==> config.mk <==
export PLATFORM = asap7
export DESIGN_NAME = uart_tx_flat
export DESIGN_NICKNAME = d
export VERILOG_FILES = /design/src/rtl/uart_tx_if.sv /design/src/rtl/uart_tx.sv /design/src/flat_wrapper.sv
export SDC_FILE = /design/constraint.sdc
export NUM_CORES = 1
export LEC_CHECK = 0
export BUFFER_PORTS_ARGS = -buffer_cell BUFx3_ASAP7_75t_R
export CORE_MARGIN = 2
export CORE_UTILIZATION = 30
export CORNER = TC
export CTS_BUF_LIST = BUFx4_ASAP7_75t_R
export DETAILED_ROUTE_END_ITERATION = 8
export GPL_ROUTABILITY_DRIVEN = 0
export PLACE_DENSITY = 0.52
export SLEW_MARGIN = 10
export SYNTH_ARGS = -nofsm -noshare
export SYNTH_HDL_FRONTEND = slang
export SYNTH_SLANG_ARGS = --single-unit
export TNS_END_PERCENT = 30
==> constraint.sdc <==
# times in ps, capacitances in fF
create_clock -name clk_in -period 380 [get_ports clk_in]
set_clock_uncertainty 10 [all_clocks]
set_input_delay 95 -clock clk_in [delete_from_list [all_inputs] [get_ports clk_in]]
set_output_delay 95 -clock clk_in [all_outputs]
set_load 10 [all_outputs]
==> src/rtl/uart_tx_if.sv <==
// rtl/uart_tx_if.sv - word handshake between a producer and uart_tx
interface uart_tx_if #(
   parameter int DATA_BITS = 8
);
   logic [DATA_BITS-1:0] tx_data;
   logic                 tx_valid;
   logic                 tx_ready;

   modport master (output tx_data, output tx_valid, input tx_ready);
   modport slave  (input tx_data, input tx_valid, output tx_ready);
endinterface

==> src/rtl/uart_tx.sv <==
// rtl/uart_tx.sv - async serial transmitter with one-word holding register
module uart_tx #(
   parameter int DATA_BITS = 8,
   parameter int PARITY    = 0,
   parameter int STOP_BITS = 1
) (
   input  logic     clk_in,
   input  logic     reset,
   input  logic     baud_tick,
   uart_tx_if.slave tx_if,
   output logic     tx,
   output logic     tx_busy
);
   localparam logic [2:0] ST_IDLE   = 3'd0;
   localparam logic [2:0] ST_START  = 3'd1;
   localparam logic [2:0] ST_DATA   = 3'd2;
   localparam logic [2:0] ST_PARITY = 3'd3;
   localparam logic [2:0] ST_STOP   = 3'd4;

   localparam logic [3:0] LAST_DATA = 4'(DATA_BITS - 1);
   localparam logic [3:0] LAST_STOP = 4'(STOP_BITS - 1);

   logic [2:0]           state_q, state_d;
   logic [DATA_BITS-1:0] hold_q, hold_d;
   logic [DATA_BITS-1:0] shift_q, shift_d;
   logic                 hold_full_q, hold_full_d;
   logic                 parity_q, parity_d;
   logic                 tx_q, tx_d;
   logic [3:0]           bit_cnt_q, bit_cnt_d;
   logic                 accept;
   logic                 last_stop;
   logic                 launch;

   assign accept    = tx_if.tx_valid && !hold_full_q;
   assign last_stop = (state_q == ST_STOP) && (bit_cnt_q == LAST_STOP);
   // Launching from the last stop bit is what makes back-to-back frames gapless.
   assign launch    = baud_tick && hold_full_q && ((state_q == ST_IDLE) || last_stop);

   always_comb begin
      state_d     = state_q;
      hold_d      = hold_q;
      hold_full_d = hold_full_q;
      shift_d     = shift_q;
      parity_d    = parity_q;
      tx_d        = tx_q;
      bit_cnt_d   = bit_cnt_q;

      if (accept) begin
         hold_d      = tx_if.tx_data;
         hold_full_d = 1'b1;
      end

      if (launch) begin
         shift_d     = hold_q;
         parity_d    = (PARITY == 1) ? ~^hold_q : ^hold_q;
         hold_full_d = 1'b0;
         state_d     = ST_START;
         tx_d        = 1'b0;
         bit_cnt_d   = 4'd0;
      end else if (baud_tick) begin
         case (state_q)
            ST_IDLE: begin
               tx_d = 1'b1;
            end
            ST_START: begin
               state_d   = ST_DATA;
               tx_d      = shift_q[0];
               bit_cnt_d = 4'd0;
            end
            ST_DATA: begin
               if (bit_cnt_q == LAST_DATA) begin
                  bit_cnt_d = 4'd0;
                  if (PARITY != 0) begin
                     state_d = ST_PARITY;
                     tx_d    = parity_q;
                  end else begin
                     state_d = ST_STOP;
                     tx_d    = 1'b1;
                  end
               end else begin
                  shift_d   = shift_q >> 1;
                  tx_d      = shift_q[1];
                  bit_cnt_d = bit_cnt_q + 4'd1;
               end
            end
            ST_PARITY: begin
               state_d   = ST_STOP;
               tx_d      = 1'b1;
               bit_cnt_d = 4'd0;
            end
            ST_STOP: begin
               if (last_stop) begin
                  state_d   = ST_IDLE;
                  tx_d      = 1'b1;
                  bit_cnt_d = 4'd0;
               end else begin
                  bit_cnt_d = bit_cnt_q + 4'd1;
               end
            end
            default: begin
               state_d   = ST_IDLE;
               tx_d      = 1'b1;
               bit_cnt_d = 4'd0;
            end
         endcase
      end
   end

   always_ff @(posedge clk_in) begin
      if (reset) begin
         state_q     <= ST_IDLE;
         hold_q      <= '0;
         hold_full_q <= 1'b0;
         shift_q     <= '0;
         parity_q    <= 1'b0;
         tx_q        <= 1'b1;
         bit_cnt_q   <= 4'd0;
      end else begin
         state_q     <= state_d;
         hold_q      <= hold_d;
         hold_full_q <= hold_full_d;
         shift_q     <= shift_d;
         parity_q    <= parity_d;
         tx_q        <= tx_d;
         bit_cnt_q   <= bit_cnt_d;
      end
   end

   assign tx             = tx_q;
   assign tx_busy        = (state_q != ST_IDLE);
   assign tx_if.tx_ready = !hold_full_q;
endmodule

==> src/flat_wrapper.sv <==
// flat-port wrapper written by rule: the top's interface ports become plain ports
module uart_tx_flat 
#(
   parameter int DATA_BITS = 8,
   parameter int PARITY    = 0,
   parameter int STOP_BITS = 1
)
  (clk_in, reset, baud_tick, tx, tx_busy, tx_if_tx_data, tx_if_tx_valid, tx_if_tx_ready);
  uart_tx_if #(.DATA_BITS(DATA_BITS)) tx_if_i ();
  input  logic clk_in;
  input  logic reset;
  input  logic baud_tick;
  output logic tx;
  output logic tx_busy;
  input wire logic [$bits(tx_if_i.tx_data)-1:0] tx_if_tx_data;
  input wire logic [$bits(tx_if_i.tx_valid)-1:0] tx_if_tx_valid;
  output wire logic [$bits(tx_if_i.tx_ready)-1:0] tx_if_tx_ready;
  assign tx_if_i.tx_data = tx_if_tx_data;
  assign tx_if_i.tx_valid = tx_if_tx_valid;
  assign tx_if_tx_ready = tx_if_i.tx_ready;
  uart_tx #(.DATA_BITS(DATA_BITS), .PARITY(PARITY), .STOP_BITS(STOP_BITS)) u_core (.clk_in(clk_in), .reset(reset), .baud_tick(baud_tick), .tx_if(tx_if_i), .tx(tx), .tx_busy(tx_busy));
endmodule
Yosys cells after proc, flatten, opt, wreduce, memory -nomap -nowiden
Cells that the tools add are included.
{"block": "totals", "register_bits": 25, "latchBits": 0, "mem_bits_rw": 0, "rom_bits": 0, "inputBits": 12, "output_inout_bits": 3, "wordCells": 54, "memories": 0}
{"block": "op_classes", "addsub": 1, "multipliers": 0, "div_mod_pow": 0, "magnitude_cmp": 0, "eq_ne": 11, "shifts": 0, "mux": 17, "bitwise": 1, "reduce_logical": 17}
{"op": "two-way mux 8 bit", "count": 4}
{"op": "one-hot mux 3 bit (5 select lines)", "count": 1}
{"op": "one-hot mux 4 bit (3 select lines)", "count": 1}
{"op": "two-way mux 4 bit", "count": 2}
{"op": "inequality test 2 x 1 -> 1 bit (second input constant)", "count": 4}
{"op": "AND reduction 4 bit", "count": 2}
{"op": "== test 3 x 2 -> 1 bit (second input constant)", "count": 2}
{"op": "two-way mux 1 bit", "count": 6}
{"op": "two-way mux 3 bit", "count": 2}
{"op": "inequality test 3 x 1 -> 1 bit (second input constant)", "count": 2}
{"op": "adder 4 x 1 -> 4 bit (second input constant)", "count": 1}
{"op": "== test 4 x 3 -> 1 bit (second input constant)", "count": 1}
{"op": "logical AND 1 bit", "count": 4}
{"op": "logical NOT 4 bit", "count": 1}
{"op": "AND reduction 2 bit", "count": 2}
{"op": "nonzero test 2 bit", "count": 2}
{"op": "== test 3 x 1 -> 1 bit (second input constant)", "count": 1}
{"op": "== test 3 bit (second input constant)", "count": 1}
{"op": "logical NOT 3 bit", "count": 1}
{"op": "one-hot mux 1 bit (3 select lines)", "count": 1}
{"op": "AND reduction 3 bit", "count": 1}
{"op": "nonzero test 3 bit", "count": 1}
{"op": "OR reduction 2 bit", "count": 1}
{"op": "logical NOT 1 bit", "count": 1}
{"op": "2 further kinds", "count": 2}

Longest topological paths before layout
Gate-level depths: netlist of the first run.
{"block": "logic_depth", "word_depth": 6, "depth_mapped": 6, "mapped_depth_nobuf": 5}

Worst setup path before layout of the first run
No wires, ideal clock.
{"block": "synth_timing", "path_kind": "reg-to-reg", "from": "register u_core.hold_full_q", "to": "register u_core.shift_q[0]", "arrival_time_ps": 249.9, "setup_slack_ps": 98.6, "stages_incl_launch_ff": 7, "path_buffers": 1, "synth_period_minus_slack_ps": 281.4, "cell_sequence": "DFFHQNx1 INVx1 AND3x2 BUFx6f AO32x2 NAND2x2 OAI22x1"}
{"block": "synth_between", "elab_chain_len": 4}
{"item": "start: declaration", "line": "uart_tx.sv:26", "text": "logic hold_full_q, hold_full_d;"}
{"item": "start signal: assignment", "line": "uart_tx.sv:121", "text": "hold_full_q <= hold_full_d;"}
{"item": "logical AND 1 bit (*) (2 in a row)", "line": "uart_tx.sv:37", "text": "assign launch = baud_tick && hold_full_q && ((state_q == ST_IDLE) || last_stop);"}
{"item": "inequality test 2 x 1 -> 1 bit (no source line) or nonzero test 2 bit (tied branches)"}
{"item": "AND reduction 3 bit (no source line)"}
{"item": "end signal: assignment", "line": "uart_tx.sv:122", "text": "shift_q <= shift_d;"}
{"item": "end: declaration", "line": "uart_tx.sv:25", "text": "logic [DATA_BITS-1:0] shift_q, shift_d;"}
Every way passes the cells marked *; elsewhere a longest branch is shown, timed or not.
A chain may end at the register's enable or synchronous reset.

Worst setup path in the final report of the first run
{"block": "layout_timing", "from": "register u_core.state_q[2]", "to": "output port tx_busy"}
{"block": "layout_between", "elab_chain_len": 1}
{"item": "start: declaration", "line": "uart_tx.sv:23", "text": "logic [2:0] state_q, state_d;"}
{"item": "start signal: assignment", "line": "uart_tx.sv:119", "text": "state_q <= state_d;"}
{"item": "nonzero test 3 bit", "line": "uart_tx.sv:130", "text": "assign tx_busy = (state_q != ST_IDLE);"}
{"item": "end: declaration", "line": "flat_wrapper.sv:14", "text": "output logic tx_busy;"}
No other way between the ends.

==> key figures, run 1 <==
Yosys
  • Ranking of synthesized cells by area: DFFHQNx1 40%, OAI22x1 6.4%, AND3x1 5.7%
  • Synth warnings: 1
  • Syn Std Cell Area: roughly 18 um^2
  • Top cell type's share of synthesized area: 39.7%
  • Fraction of the yosys area taken by sequential cells: between 30 and 40%
  • Post-synthesis sequential element count: 25
  • Largest area contributor in the netlist: DFFHQNx1
  • Cells after Synth: 132
  • Number of unique standard cell types used by synthesis: 32
  • Net count after synthesis: 144
  • Synthesized area divided by synthesized cell count: roughly 0.14 um^2

Cells and area
  • Most used cells in the layout excluding fill and tap cells: 25 x DFFHQNx1, 14 x BUFx3, 12 x AND3x1
  • Total area of sequential cells: approximately 7.3 um^2
  • Most common library cell in the layout ignoring fill and taps: DFFHQNx1
  • # fillers: 289
  • Antenna cell count: 0
  • Fraction of layout instances using a drive strength above 1: 37.8%
  • Final core utilization: a little over a third
  • Layout Nets: 156
  • Area growth syn-to-layout: 12.7%
  • Multi-input combinational cell area: 9.68 um^2

Clocking
  • Clock Root Buffer: BUFx4
  • Number of buffers inserted during clock tree synthesis: 3
  • CTS max path bufs: 2
  • TritonCTS clock tree: built
  • CTS resizes: 0
  • Clock latency at the later pin of the worst-skew pair: 54 ps
  • Clk slew on worst S/H paths: 27 ps
  • Number of post-CTS setup repair buffers: 0
  • Total number of clock tree sinks: 25
  • CTS H-tree depth: 1
  • Count of hold-fix buffers inserted at cts: 0

Timing
  • Unrepaired setup endpoints after global routing: no
  • Final sum of negative setup slack: 0 ps
  • Final critical path time including I/O delays and setup: around 340 ps
  • Count of final max-slew check failures: 0
  • Count of endpoints failing hold in the final timing report: 0
  • Highest attainable clock frequency: 2950 MHz
  • Slew at the pin closest to its max-slew limit: roughly 130 ps
  • Fraction of the cycle the final worst path needs: 89.2%
  • Setup violations, final: 0
  • Slew HR: 57.9%
  • PnR worst setup slack: roughly 41 ps

Detailed routing
  • Number of nets with antenna violations after routing: 0
  • Routed wire per std cell: between 1.5 and 2 um
  • First-pass DRT Iterations: 3
  • Via count normalized by instance count: 5.87
  • Routed wire length: slightly above 300 um
  • Iteration-0 DRC Markers: 21
  • DRC violations left: 0
  • Via count: 1,168

Hold path
  • Hold Crit Class: in -> reg
  • Worst Hold Depth: 2
  • Endpoint, Worst Hold: u_core.state_q[0]
  • Source of the worst hold timing path: reset

Pwr
  • Leakage dissipation: 18.1 nW
  • Max rail drop VDD: 1.52 mV
  • Power density over the cells: 7630 nW/um^2

Critical path
  • Category of the critical setup timing path: reg -> out
  • CP max stage delay: 96 ps
  • Critical Path End Type: primary output
  • Critical-path maximum fanout: 11
  • Critical register-to-register path endpoint: u_core.state_q[2]
  • Critical path required time: roughly 280 ps
  • Worst path arrival time: 234 ps
  • Critical Path, Cell by Cell: AND3x1 > INVx1 > BUFx3
  • Worst Setup Start Kind: flip-flop
  • Slowest stage cell, crit path: DFFHQNx1
  • Reg2Reg Depth: 5
  • Reg-to-Reg Start: u_core.state_q[0]
  • Register-to-Register Setup Slack: 100 ps

Floorplanning
  • Die Footprint: 140 um^2
  • Width of the chip: between 10 and 15 um
  • Initial Util: roughly a third
  • Number of top-level pins: 15
  • Floorplan core area: 58.4 um^2
  • Die span in y: 11.8 um
  • Standard-cell row count: 28

Placed design
  • Port Buffers: 14
  • Worst setup slack after placement: 86.9 ps
  • Estimated wirelength of the detail-placed design: 239 um

Global routing
  • Via count of the first global-routing pass: 1,129
  • Overall overflow remaining after global route: 0
  • First-pass GRT wire length: 520 um
  • Pin count of the biggest net entering global routing: 17
  • Global Route Usage Sum: under 10%

Flow run
  • Number of max-capacitance violations reported: 0

Status
  • Status: finished, final reports clean
-- synth_stat cells, drive strengths merged --
library cell  number
OAI22              8
AND3              13
AND2               8
AO22               1
OR2                2
MAJ                1
OA21               6
INV               10
AO21              10
OAI21              1
NOR2               3
AND4               4
OR4                2
BUF                7
AOI221             1
OA211              9
NAND2             13
DFFHQN            25
XNOR2              1
XOR2               1
AO221              2
AO32               1
OR3                3
-- logic make-up after synthesis --
family | synth area share (%)
AND/OR/NAND/NOR | 25.2
XOR/XNOR | 1.83
adder cells (fa/ha/maj) | 0.715
flip-flops | 39.7
AO/OA/AOI/OAI | 25.0
buffers and inverters | 7.47
-- critical path: cells and delay by family (launching register included) --
family,cells,cell delay [ps]
flops,1,96
simple gates,1,43
buf+inv,2,39
-- worst max-delay path by stage --
stage | end | startpoint
finish | tx_busy | u_core.state_q[2]
global route | tx_busy | u_core.state_q[2]
CTS | tx_busy | u_core.state_q[2]
detailed placement | u_core.bit_cnt_q[3] | baud_tick
global placement | u_core.bit_cnt_q[3] | baud_tick
floorplan | u_core.shift_q[0] | u_core.hold_full_q
-- metrics by stage --
| stage | cells | hold slack, ps | power [mW] | cell area [um^2] |
|---|---|---|---|---|
| 2_1_floorplan | 132 | 39.7 | 0.114 | 18.3 |
| 3_3_place_gp | 195 | 42.1 | 0.118 | 20.3 |
| 3_5_place_dp | 195 | 42.2 | 0.119 | 20.3 |
| 4_1_cts | 199 | 40.5 | 0.159 | 20.7 |
| 5_1_grt | 199 | 40.1 | 0.162 | 20.7 |
| 6_report | 199 | 41.0 | 0.158 | 20.7 |
-- layout make-up --
| cell class | count | area share [%] |
|---|---|---|
| inverter | 10 | 2.12 |
| timing repair buffer | 14 | 5.92 |
| sequential | 25 | 35.3 |
| clock buffer | 4 | 1.97 |
| tap | 56 | 7.90 |
| multi-input combinational | 90 | 46.8 |
-- routing by layer --
layer	routed length (um)	global-route usage (%)	vias up	part of all wire (%)
M2	141	6.46	621	45
M7	0	0	-	0
M3	129	4.90	44	41
M6	0	0	0	0
M1	-	-	494	-
M4	27	1.65	9	8.7
M5	12	1.19	0	3.9
-- sequential cells by signal (all words and copies together) (netlist names) --
register,count
u_core.hold_q,8
u_core.shift_q,8
u_core.bit_cnt_q,4
u_core.state_q,3
u_core.hold_full_q,1
u_core.tx,1
-- report_power, final --
| part | total [mW] | switching (mW) | internal [mW] |
|---|---|---|---|
| clock | 0.0426 | 0.0236 | 0.0191 |
| sequential | 0.0860 | 0.00374 | 0.0822 |
| combinational | 0.0291 | 0.0154 | 0.0137 |
Note: power is estimated with default switching activity, not from simulation.
==> run 2, diff against run 1 <==
--- a/config.mk
+++ b/config.mk
@@ -13,6 +13,7 @@
 export DETAILED_ROUTE_END_ITERATION = 8
 export GPL_ROUTABILITY_DRIVEN = 0
 export PLACE_DENSITY = 0.52
+export REMOVE_ABC_BUFFERS = 1
 export SLEW_MARGIN = 10
 export SYNTH_ARGS = -nofsm -noshare
 export SYNTH_HDL_FRONTEND = slang
==> key figures, run 2 (synthesis results as in run 1) <==
Critical path
  • Launch point of the worst path: u_core.state_q[2]
  • Critical path required time: 275 ps (about the same)
  • CP max stage delay: 96 ps (about the same)
  • Critical Path, Cell by Cell: AND3x1 > INVx1 > BUFx3
  • Combined buffer and inverter count along the critical path: 2 (unchanged)
  • Worst path arrival time: 233 ps (about the same)
  • Top Family by Delay on Critical Path: flip-flops
  • Worst setup endpoint: tx_busy
  • Register-to-Register Setup Slack: 101 ps (about the same)
  • Critical register-to-register path endpoint: u_core.state_q[2]
  • Worst Setup Start Kind: flip-flop
  • Critical-path maximum fanout: 11 (unchanged)
  • Critical path depth: 3 (unchanged)
  • Slowest stage cell, crit path: DFFHQNx1
  • Category of the critical setup timing path: reg -> out
  • Critical Path End Type: primary output
  • Reg-to-Reg Start: u_core.state_q[0]
  • Reg2Reg Depth: 5 (unchanged)

Floorplanning
  • Width of the chip: 11.8 um (unchanged)
  • Number of top-level pins: 15 (unchanged)
  • Die Footprint: 140 um^2 (unchanged)
  • Floorplan core area: 58.4 um^2 (unchanged)
  • Standard-cell row count: 28 (unchanged)
  • Initial Util: 31.4% (unchanged)
  • Die span in y: 11.8 um (unchanged)

Clocking
  • Clk slew on worst S/H paths: 27 ps (about the same)
  • Clock Root Buffer: BUFx4
  • Total number of clock tree sinks: 25 (unchanged)
  • Number of post-CTS setup repair buffers: 0 (unchanged)
  • CTS max path bufs: 2 (unchanged)
  • CTS H-tree depth: 1 (unchanged)
  • CTS resizes: 0 (unchanged)
  • Clock latency at the later pin of the worst-skew pair: 54 ps (about the same)
  • TritonCTS clock tree: built
  • Count of hold-fix buffers inserted at cts: 0 (unchanged)
  • Number of buffers inserted during clock tree synthesis: 3 (unchanged)

Placed design
  • Estimated wirelength of the detail-placed design: 238 um (-0.33%)
  • Port Buffers: 14 (unchanged)
  • Placed Cells incl. Taps: 195 (unchanged)

Cells and area
  • Most used cells in the layout excluding fill and tap cells: 25 x DFFHQNx1, 14 x BUFx3, 12 x AND3x1
  • Area growth syn-to-layout: 12.5%
  • Antenna cell count: 0 (unchanged)
  • Layout Nets: 156 (unchanged)
  • Final Instance Count excl. Fillers: 199 (unchanged)
  • # fillers: 282 (-2.4%)
  • Most common library cell in the layout ignoring fill and taps: DFFHQNx1
  • Fraction of layout instances using a drive strength above 1: 37.8% (unchanged)
  • Registers with the most flip-flops: u_core.hold_q x8, u_core.shift_q x8, u_core.bit_cnt_q x4

Detailed routing
  • Routed wire length: 320 um (+2.9%)
  • M3 wire len: 143 um (+11%)
  • Number of nets with antenna violations after routing: 0 (unchanged)
  • Iteration-0 DRC Markers: 50 (+140%)
  • Highest metal layer with signal wires: M5
  • Via count: 1,219 (+4.4%)
  • M4 routed WL: 26 um (-3.7%)
  • First-pass DRT Iterations: 4 (+1)
  • Routed wire per std cell: 1.61 um (+2.9%)
  • Via count normalized by instance count: 6.13 (+4.4%)
  • Post-route M2 wirelength: 135 um (-4.3%)
  • DRC violations left: 0 (unchanged)

Pwr
  • Power density over the cells: 7470 nW/um^2 (-2.0%)
  • Max rail drop VDD: 1.64 mV (+8.1%)
  • Power, Total: 0.154 mW (-2.2%)
  • Leakage dissipation: 18.0 nW (-0.38%)

Timing
  • Count of endpoints failing hold in the final timing report: 0 (unchanged)
  • Final critical path time including I/O delays and setup: 338 ps (-1.02 ps)
  • Hold WS: 40.4 ps (-0.534 ps)
  • Slew HR: 56.7% (-1.2 points)
  • Count of final max-slew check failures: 0 (unchanged)
  • Unrepaired setup endpoints after global routing: no
  • Highest attainable clock frequency: 2960 MHz (+0.30%)
  • Fraction of the cycle the final worst path needs: 89.0% (-0.27 points)
  • Setup violations, final: 0 (unchanged)
  • Final sum of negative setup slack: 0 ps (unchanged)
  • Slew at the pin closest to its max-slew limit: 139 ps (+3.85 ps)

Global routing
  • Global Route Usage Sum: 2.83% (-0.040 points)
  • Via count of the first global-routing pass: 1,122 (-0.62%)
  • Overall overflow remaining after global route: 0 (unchanged)
  • First-pass GRT wire length: 512 um (-1.5%)
  • Pin count of the biggest net entering global routing: 17 (unchanged)

Hold path
  • Hold Crit Class: in -> reg

Status
  • Status: finished, final reports clean

Flow run
  • Number of max-capacitance violations reported: 0 (unchanged)
run 2: stage by stage:
stage               instance area, um^2  utilization (%)  worst slack (ps)
floorplan                          17.4                -               102
global placement                   20.3             34.7              89.8
detailed placement                 20.3             34.7              86.5
CTS                                20.6             35.3              42.1
global route                       20.6             35.3              34.7
finish                             20.6             35.3              41.9
run 2: worst register-to-register path: cells and delay by family (launching register included):
| family | cells | stage delay [ps] |
|---|---|---|
| AO/OA/AOI/OAI | 1 | 42 |
| AND/OR/NAND/NOR | 4 | 145 |
| flip-flops | 1 | 79 |
run 2: how the worst min path moves through the flow:
stage,from,endpoint,slack [ps],cells past startpoint
finish,reset,u_core.state_q[0],40,2
global route,reset,u_core.state_q[0],40,2
CTS,reset,u_core.state_q[0],39,2
detailed placement,u_core.shift_q[4],u_core.shift_q[4],42,1
global placement,u_core.shift_q[4],u_core.shift_q[4],41,1
floorplan,u_core.shift_q[0],u_core.shift_q[0],40,1
run 2: report_power, final:
group	internal [mW]	total, mW	switching (mW)	leakage, nW
logic	0.0137	0.0292	0.0155	12.1
clock network	0.0151	0.0390	0.0239	0.409
registers	0.0822	0.0859	0.00374	5.55
run 2: metal layers:
metal | vias to the layer above | global-route usage (%)
M1 | 492 | -
M2 | 672 | 6.25
M3 | 45 | 4.99
M4 | 10 | 1.47
M5 | 0 | 1.25
M6 | 0 | 0
M7 | - | 0
run 2: final cells by class:
type	instances	area (um^2)	share of cell area [%]
Multi-Input combinational cell	90	9.68	46.9
Clock buffer	3	0.306	1.48
Tap cell	56	1.63	7.92
Clock inverter	1	0.0583	0.283
Sequential cell	25	7.29	35.3
Inverter	10	0.437	2.12
Timing Repair Buffer	14	1.22	5.94
==> run 3, diff against run 2 <==
--- a/config.mk
+++ b/config.mk
@@ -5,7 +5,7 @@
 export SDC_FILE = /design/constraint.sdc
 export NUM_CORES = 1
 export LEC_CHECK = 0
-export BUFFER_PORTS_ARGS = -buffer_cell BUFx3_ASAP7_75t_R
+export BUFFER_PORTS_ARGS = -buffer_cell BUFx4_ASAP7_75t_R
 export CORE_MARGIN = 2
 export CORE_UTILIZATION = 30
 export CORNER = TC
@@ -14,7 +14,7 @@
 export GPL_ROUTABILITY_DRIVEN = 0
 export PLACE_DENSITY = 0.52
 export REMOVE_ABC_BUFFERS = 1
-export SLEW_MARGIN = 10
+export SLEW_MARGIN = 0
 export SYNTH_ARGS = -nofsm -noshare
 export SYNTH_HDL_FRONTEND = slang
 export SYNTH_SLANG_ARGS = --single-unit
==> key figures, run 3 (synthesis results as in run 1) <==
Clocking
  • CTS H-tree depth: 1 (unchanged)
  • Number of buffers inserted during clock tree synthesis: 3 (unchanged)
  • Clock Root Buffer: BUFx4
  • Count of hold-fix buffers inserted at cts: 0 (unchanged)
  • Clock latency at the later pin of the worst-skew pair: 55 ps (about the same)
  • CTS resizes: 0 (unchanged)
  • TritonCTS clock tree: built
  • Total number of clock tree sinks: 25 (unchanged)
  • CTS max path bufs: 2 (unchanged)
  • Number of post-CTS setup repair buffers: 0 (unchanged)
  • Clk slew on worst S/H paths: 29 ps (+2 ps)

Critical path
  • Worst Setup Start Kind: flip-flop
  • Top Family by Delay on Critical Path: flip-flops
  • Critical-path maximum fanout: 11 (unchanged)
  • Critical path required time: 275 ps (about the same)
  • Critical Path End Type: primary output
  • Combined buffer and inverter count along the critical path: 2 (unchanged)
  • Critical Path, Cell by Cell: AND3x1 > INVx1 > BUFx4
  • CP max stage delay: 97 ps (about the same)
  • Slowest stage cell, crit path: DFFHQNx1
  • Worst path arrival time: 241 ps (+8 ps)
  • Category of the critical setup timing path: reg -> out

Detailed routing
  • Via count normalized by instance count: 6.12 (-0.16%)
  • Routed wire length: 318 um (-0.63%)
  • Via count: 1,217 (-0.16%)
  • First-pass DRT Iterations: 3 (-1)
  • Routed wire per std cell: 1.60 um (-0.63%)
  • Iteration-0 DRC Markers: 31 (-38%)
  • DRC violations left: 0 (unchanged)
  • Number of nets with antenna violations after routing: 0 (unchanged)

Pwr
  • Power density over the cells: 7510 nW/um^2 (+0.52%)
  • Max rail drop VDD: 1.62 mV (-1.3%)
  • Leakage dissipation: 18.4 nW (+1.7%)

Floorplanning
  • Die Footprint: 140 um^2 (unchanged)
  • Initial Util: 31.4% (unchanged)
  • Number of top-level pins: 15 (unchanged)
  • Die span in y: 11.8 um (unchanged)
  • Floorplan core area: 58.4 um^2 (unchanged)
  • Standard-cell row count: 28 (unchanged)
  • Width of the chip: 11.8 um (unchanged)

Timing
  • Highest attainable clock frequency: 2890 MHz (-2.4%)
  • Final critical path time including I/O delays and setup: 346 ps (+8.24 ps)
  • Count of endpoints failing hold in the final timing report: 0 (unchanged)
  • Slew HR: 56.7% (about the same)
  • Setup violations, final: 0 (unchanged)
  • PnR worst setup slack: 33.7 ps (-8.24 ps)
  • Count of final max-slew check failures: 0 (unchanged)
  • Slew at the pin closest to its max-slew limit: 138 ps (-0.0536 ps)
  • Fraction of the cycle the final worst path needs: 91.1% (+2.2 points)
  • Unrepaired setup endpoints after global routing: no
  • Final sum of negative setup slack: 0 ps (unchanged)

Cells and area
  • Antenna cell count: 0 (unchanged)
  • Most used cells in the layout excluding fill and tap cells: 25 x DFFHQNx1, 17 x BUFx4, 12 x AND3x1
  • Fraction of layout instances using a drive strength above 1: 37.8% (unchanged)
  • Area growth syn-to-layout: 13.7%
  • Layout Nets: 156 (unchanged)
  • Most common library cell in the layout ignoring fill and taps: DFFHQNx1
  • Registers with the most flip-flops: u_core.hold_q x8, u_core.shift_q x8, u_core.bit_cnt_q x4
  • # fillers: 281 (-0.35%)

Placed design
  • Port Buffers: 14 (unchanged)
  • Worst setup slack after placement: 82.3 ps (-4.28 ps)
  • Estimated wirelength of the detail-placed design: 239 um (+0.46%)

Global routing
  • Pin count of the biggest net entering global routing: 17 (unchanged)
  • Global Route Usage Sum: 2.90% (+0.071 points)
  • First-pass GRT wire length: 532 um (+3.9%)
  • Via count of the first global-routing pass: 1,116 (-0.53%)
  • Overall overflow remaining after global route: 0 (unchanged)

Status
  • Status: finished, final reports clean

Flow run
  • Number of max-capacitance violations reported: 0 (unchanged)

Hold path
  • Hold Crit Class: reg -> reg
## run 3: cell types whose count changed in the layout (fill, tap and decap cells not counted)
cell | previous run | this run
BUFx3 | 14 | 0
INVx4 | 0 | 1
BUFx4 | 3 | 17
INVx2 | 1 | 0
## run 3: cell type report
type	count	area, um^2	area share [%]
clock buffer	3	0.306	1.47
clock inverter	1	0.0875	0.419
inverter	10	0.437	2.10
multi-input combinational	90	9.68	46.4
sequential	25	7.29	34.9
tap	56	1.63	7.83
timing repair buffer	14	1.43	6.85
## run 3: through the flow
| step | instance area [um^2] | power (mW) | util, % | instances | hold slack (ps) |
|---|---|---|---|---|---|
| 6_report | 20.9 | 0.157 | 35.7 | 199 | 41.4 |
| 5_1_grt | 20.9 | 0.161 | 35.7 | 199 | 43.3 |
| 4_1_cts | 20.9 | 0.158 | 35.7 | 199 | 41.4 |
| 3_5_place_dp | 20.5 | 0.119 | 35.1 | 195 | 41.9 |
| 3_3_place_gp | 20.5 | 0.119 | 35.1 | 195 | 41.6 |
| 2_1_floorplan | 17.4 | 0.112 | - | 125 | 39.7 |
## run 3: report_power, final
group	leakage [nW]	switching (mW)	internal, mW
clock network	0.460	0.0253	0.0157
logic	12.3	0.0154	0.0144
registers	5.55	0.00368	0.0822
## run 3: metal layers
layer	vias to the layer above	routed length (um)	global-route usage [%]
M3	44	145	5.19
M5	0	9	0.890
M7	-	0	0
M1	493	-	-
M6	0	0	0
M2	673	139	6.92
M4	7	23	1.21
## run 3: path summary, 6_finish.rpt
check / from / end / slack [ps] / cells after the start
max: u_core.state_q[2] / tx_busy / 34 / 3
min: u_core.shift_q[3] / u_core.shift_q[3] / 41 / 1
max reg2reg: u_core.state_q[0] / u_core.state_q[2] / 100 / 5
min reg2reg: u_core.shift_q[3] / u_core.shift_q[3] / 41 / 1
## run 3: worst register-to-register path, delay by kind of cell (launching register included)
kind,cells,stage delay [ps]
AO/OA/AOI/OAI,1,42
AND/OR/NAND/NOR,4,145
flip-flops,1,80
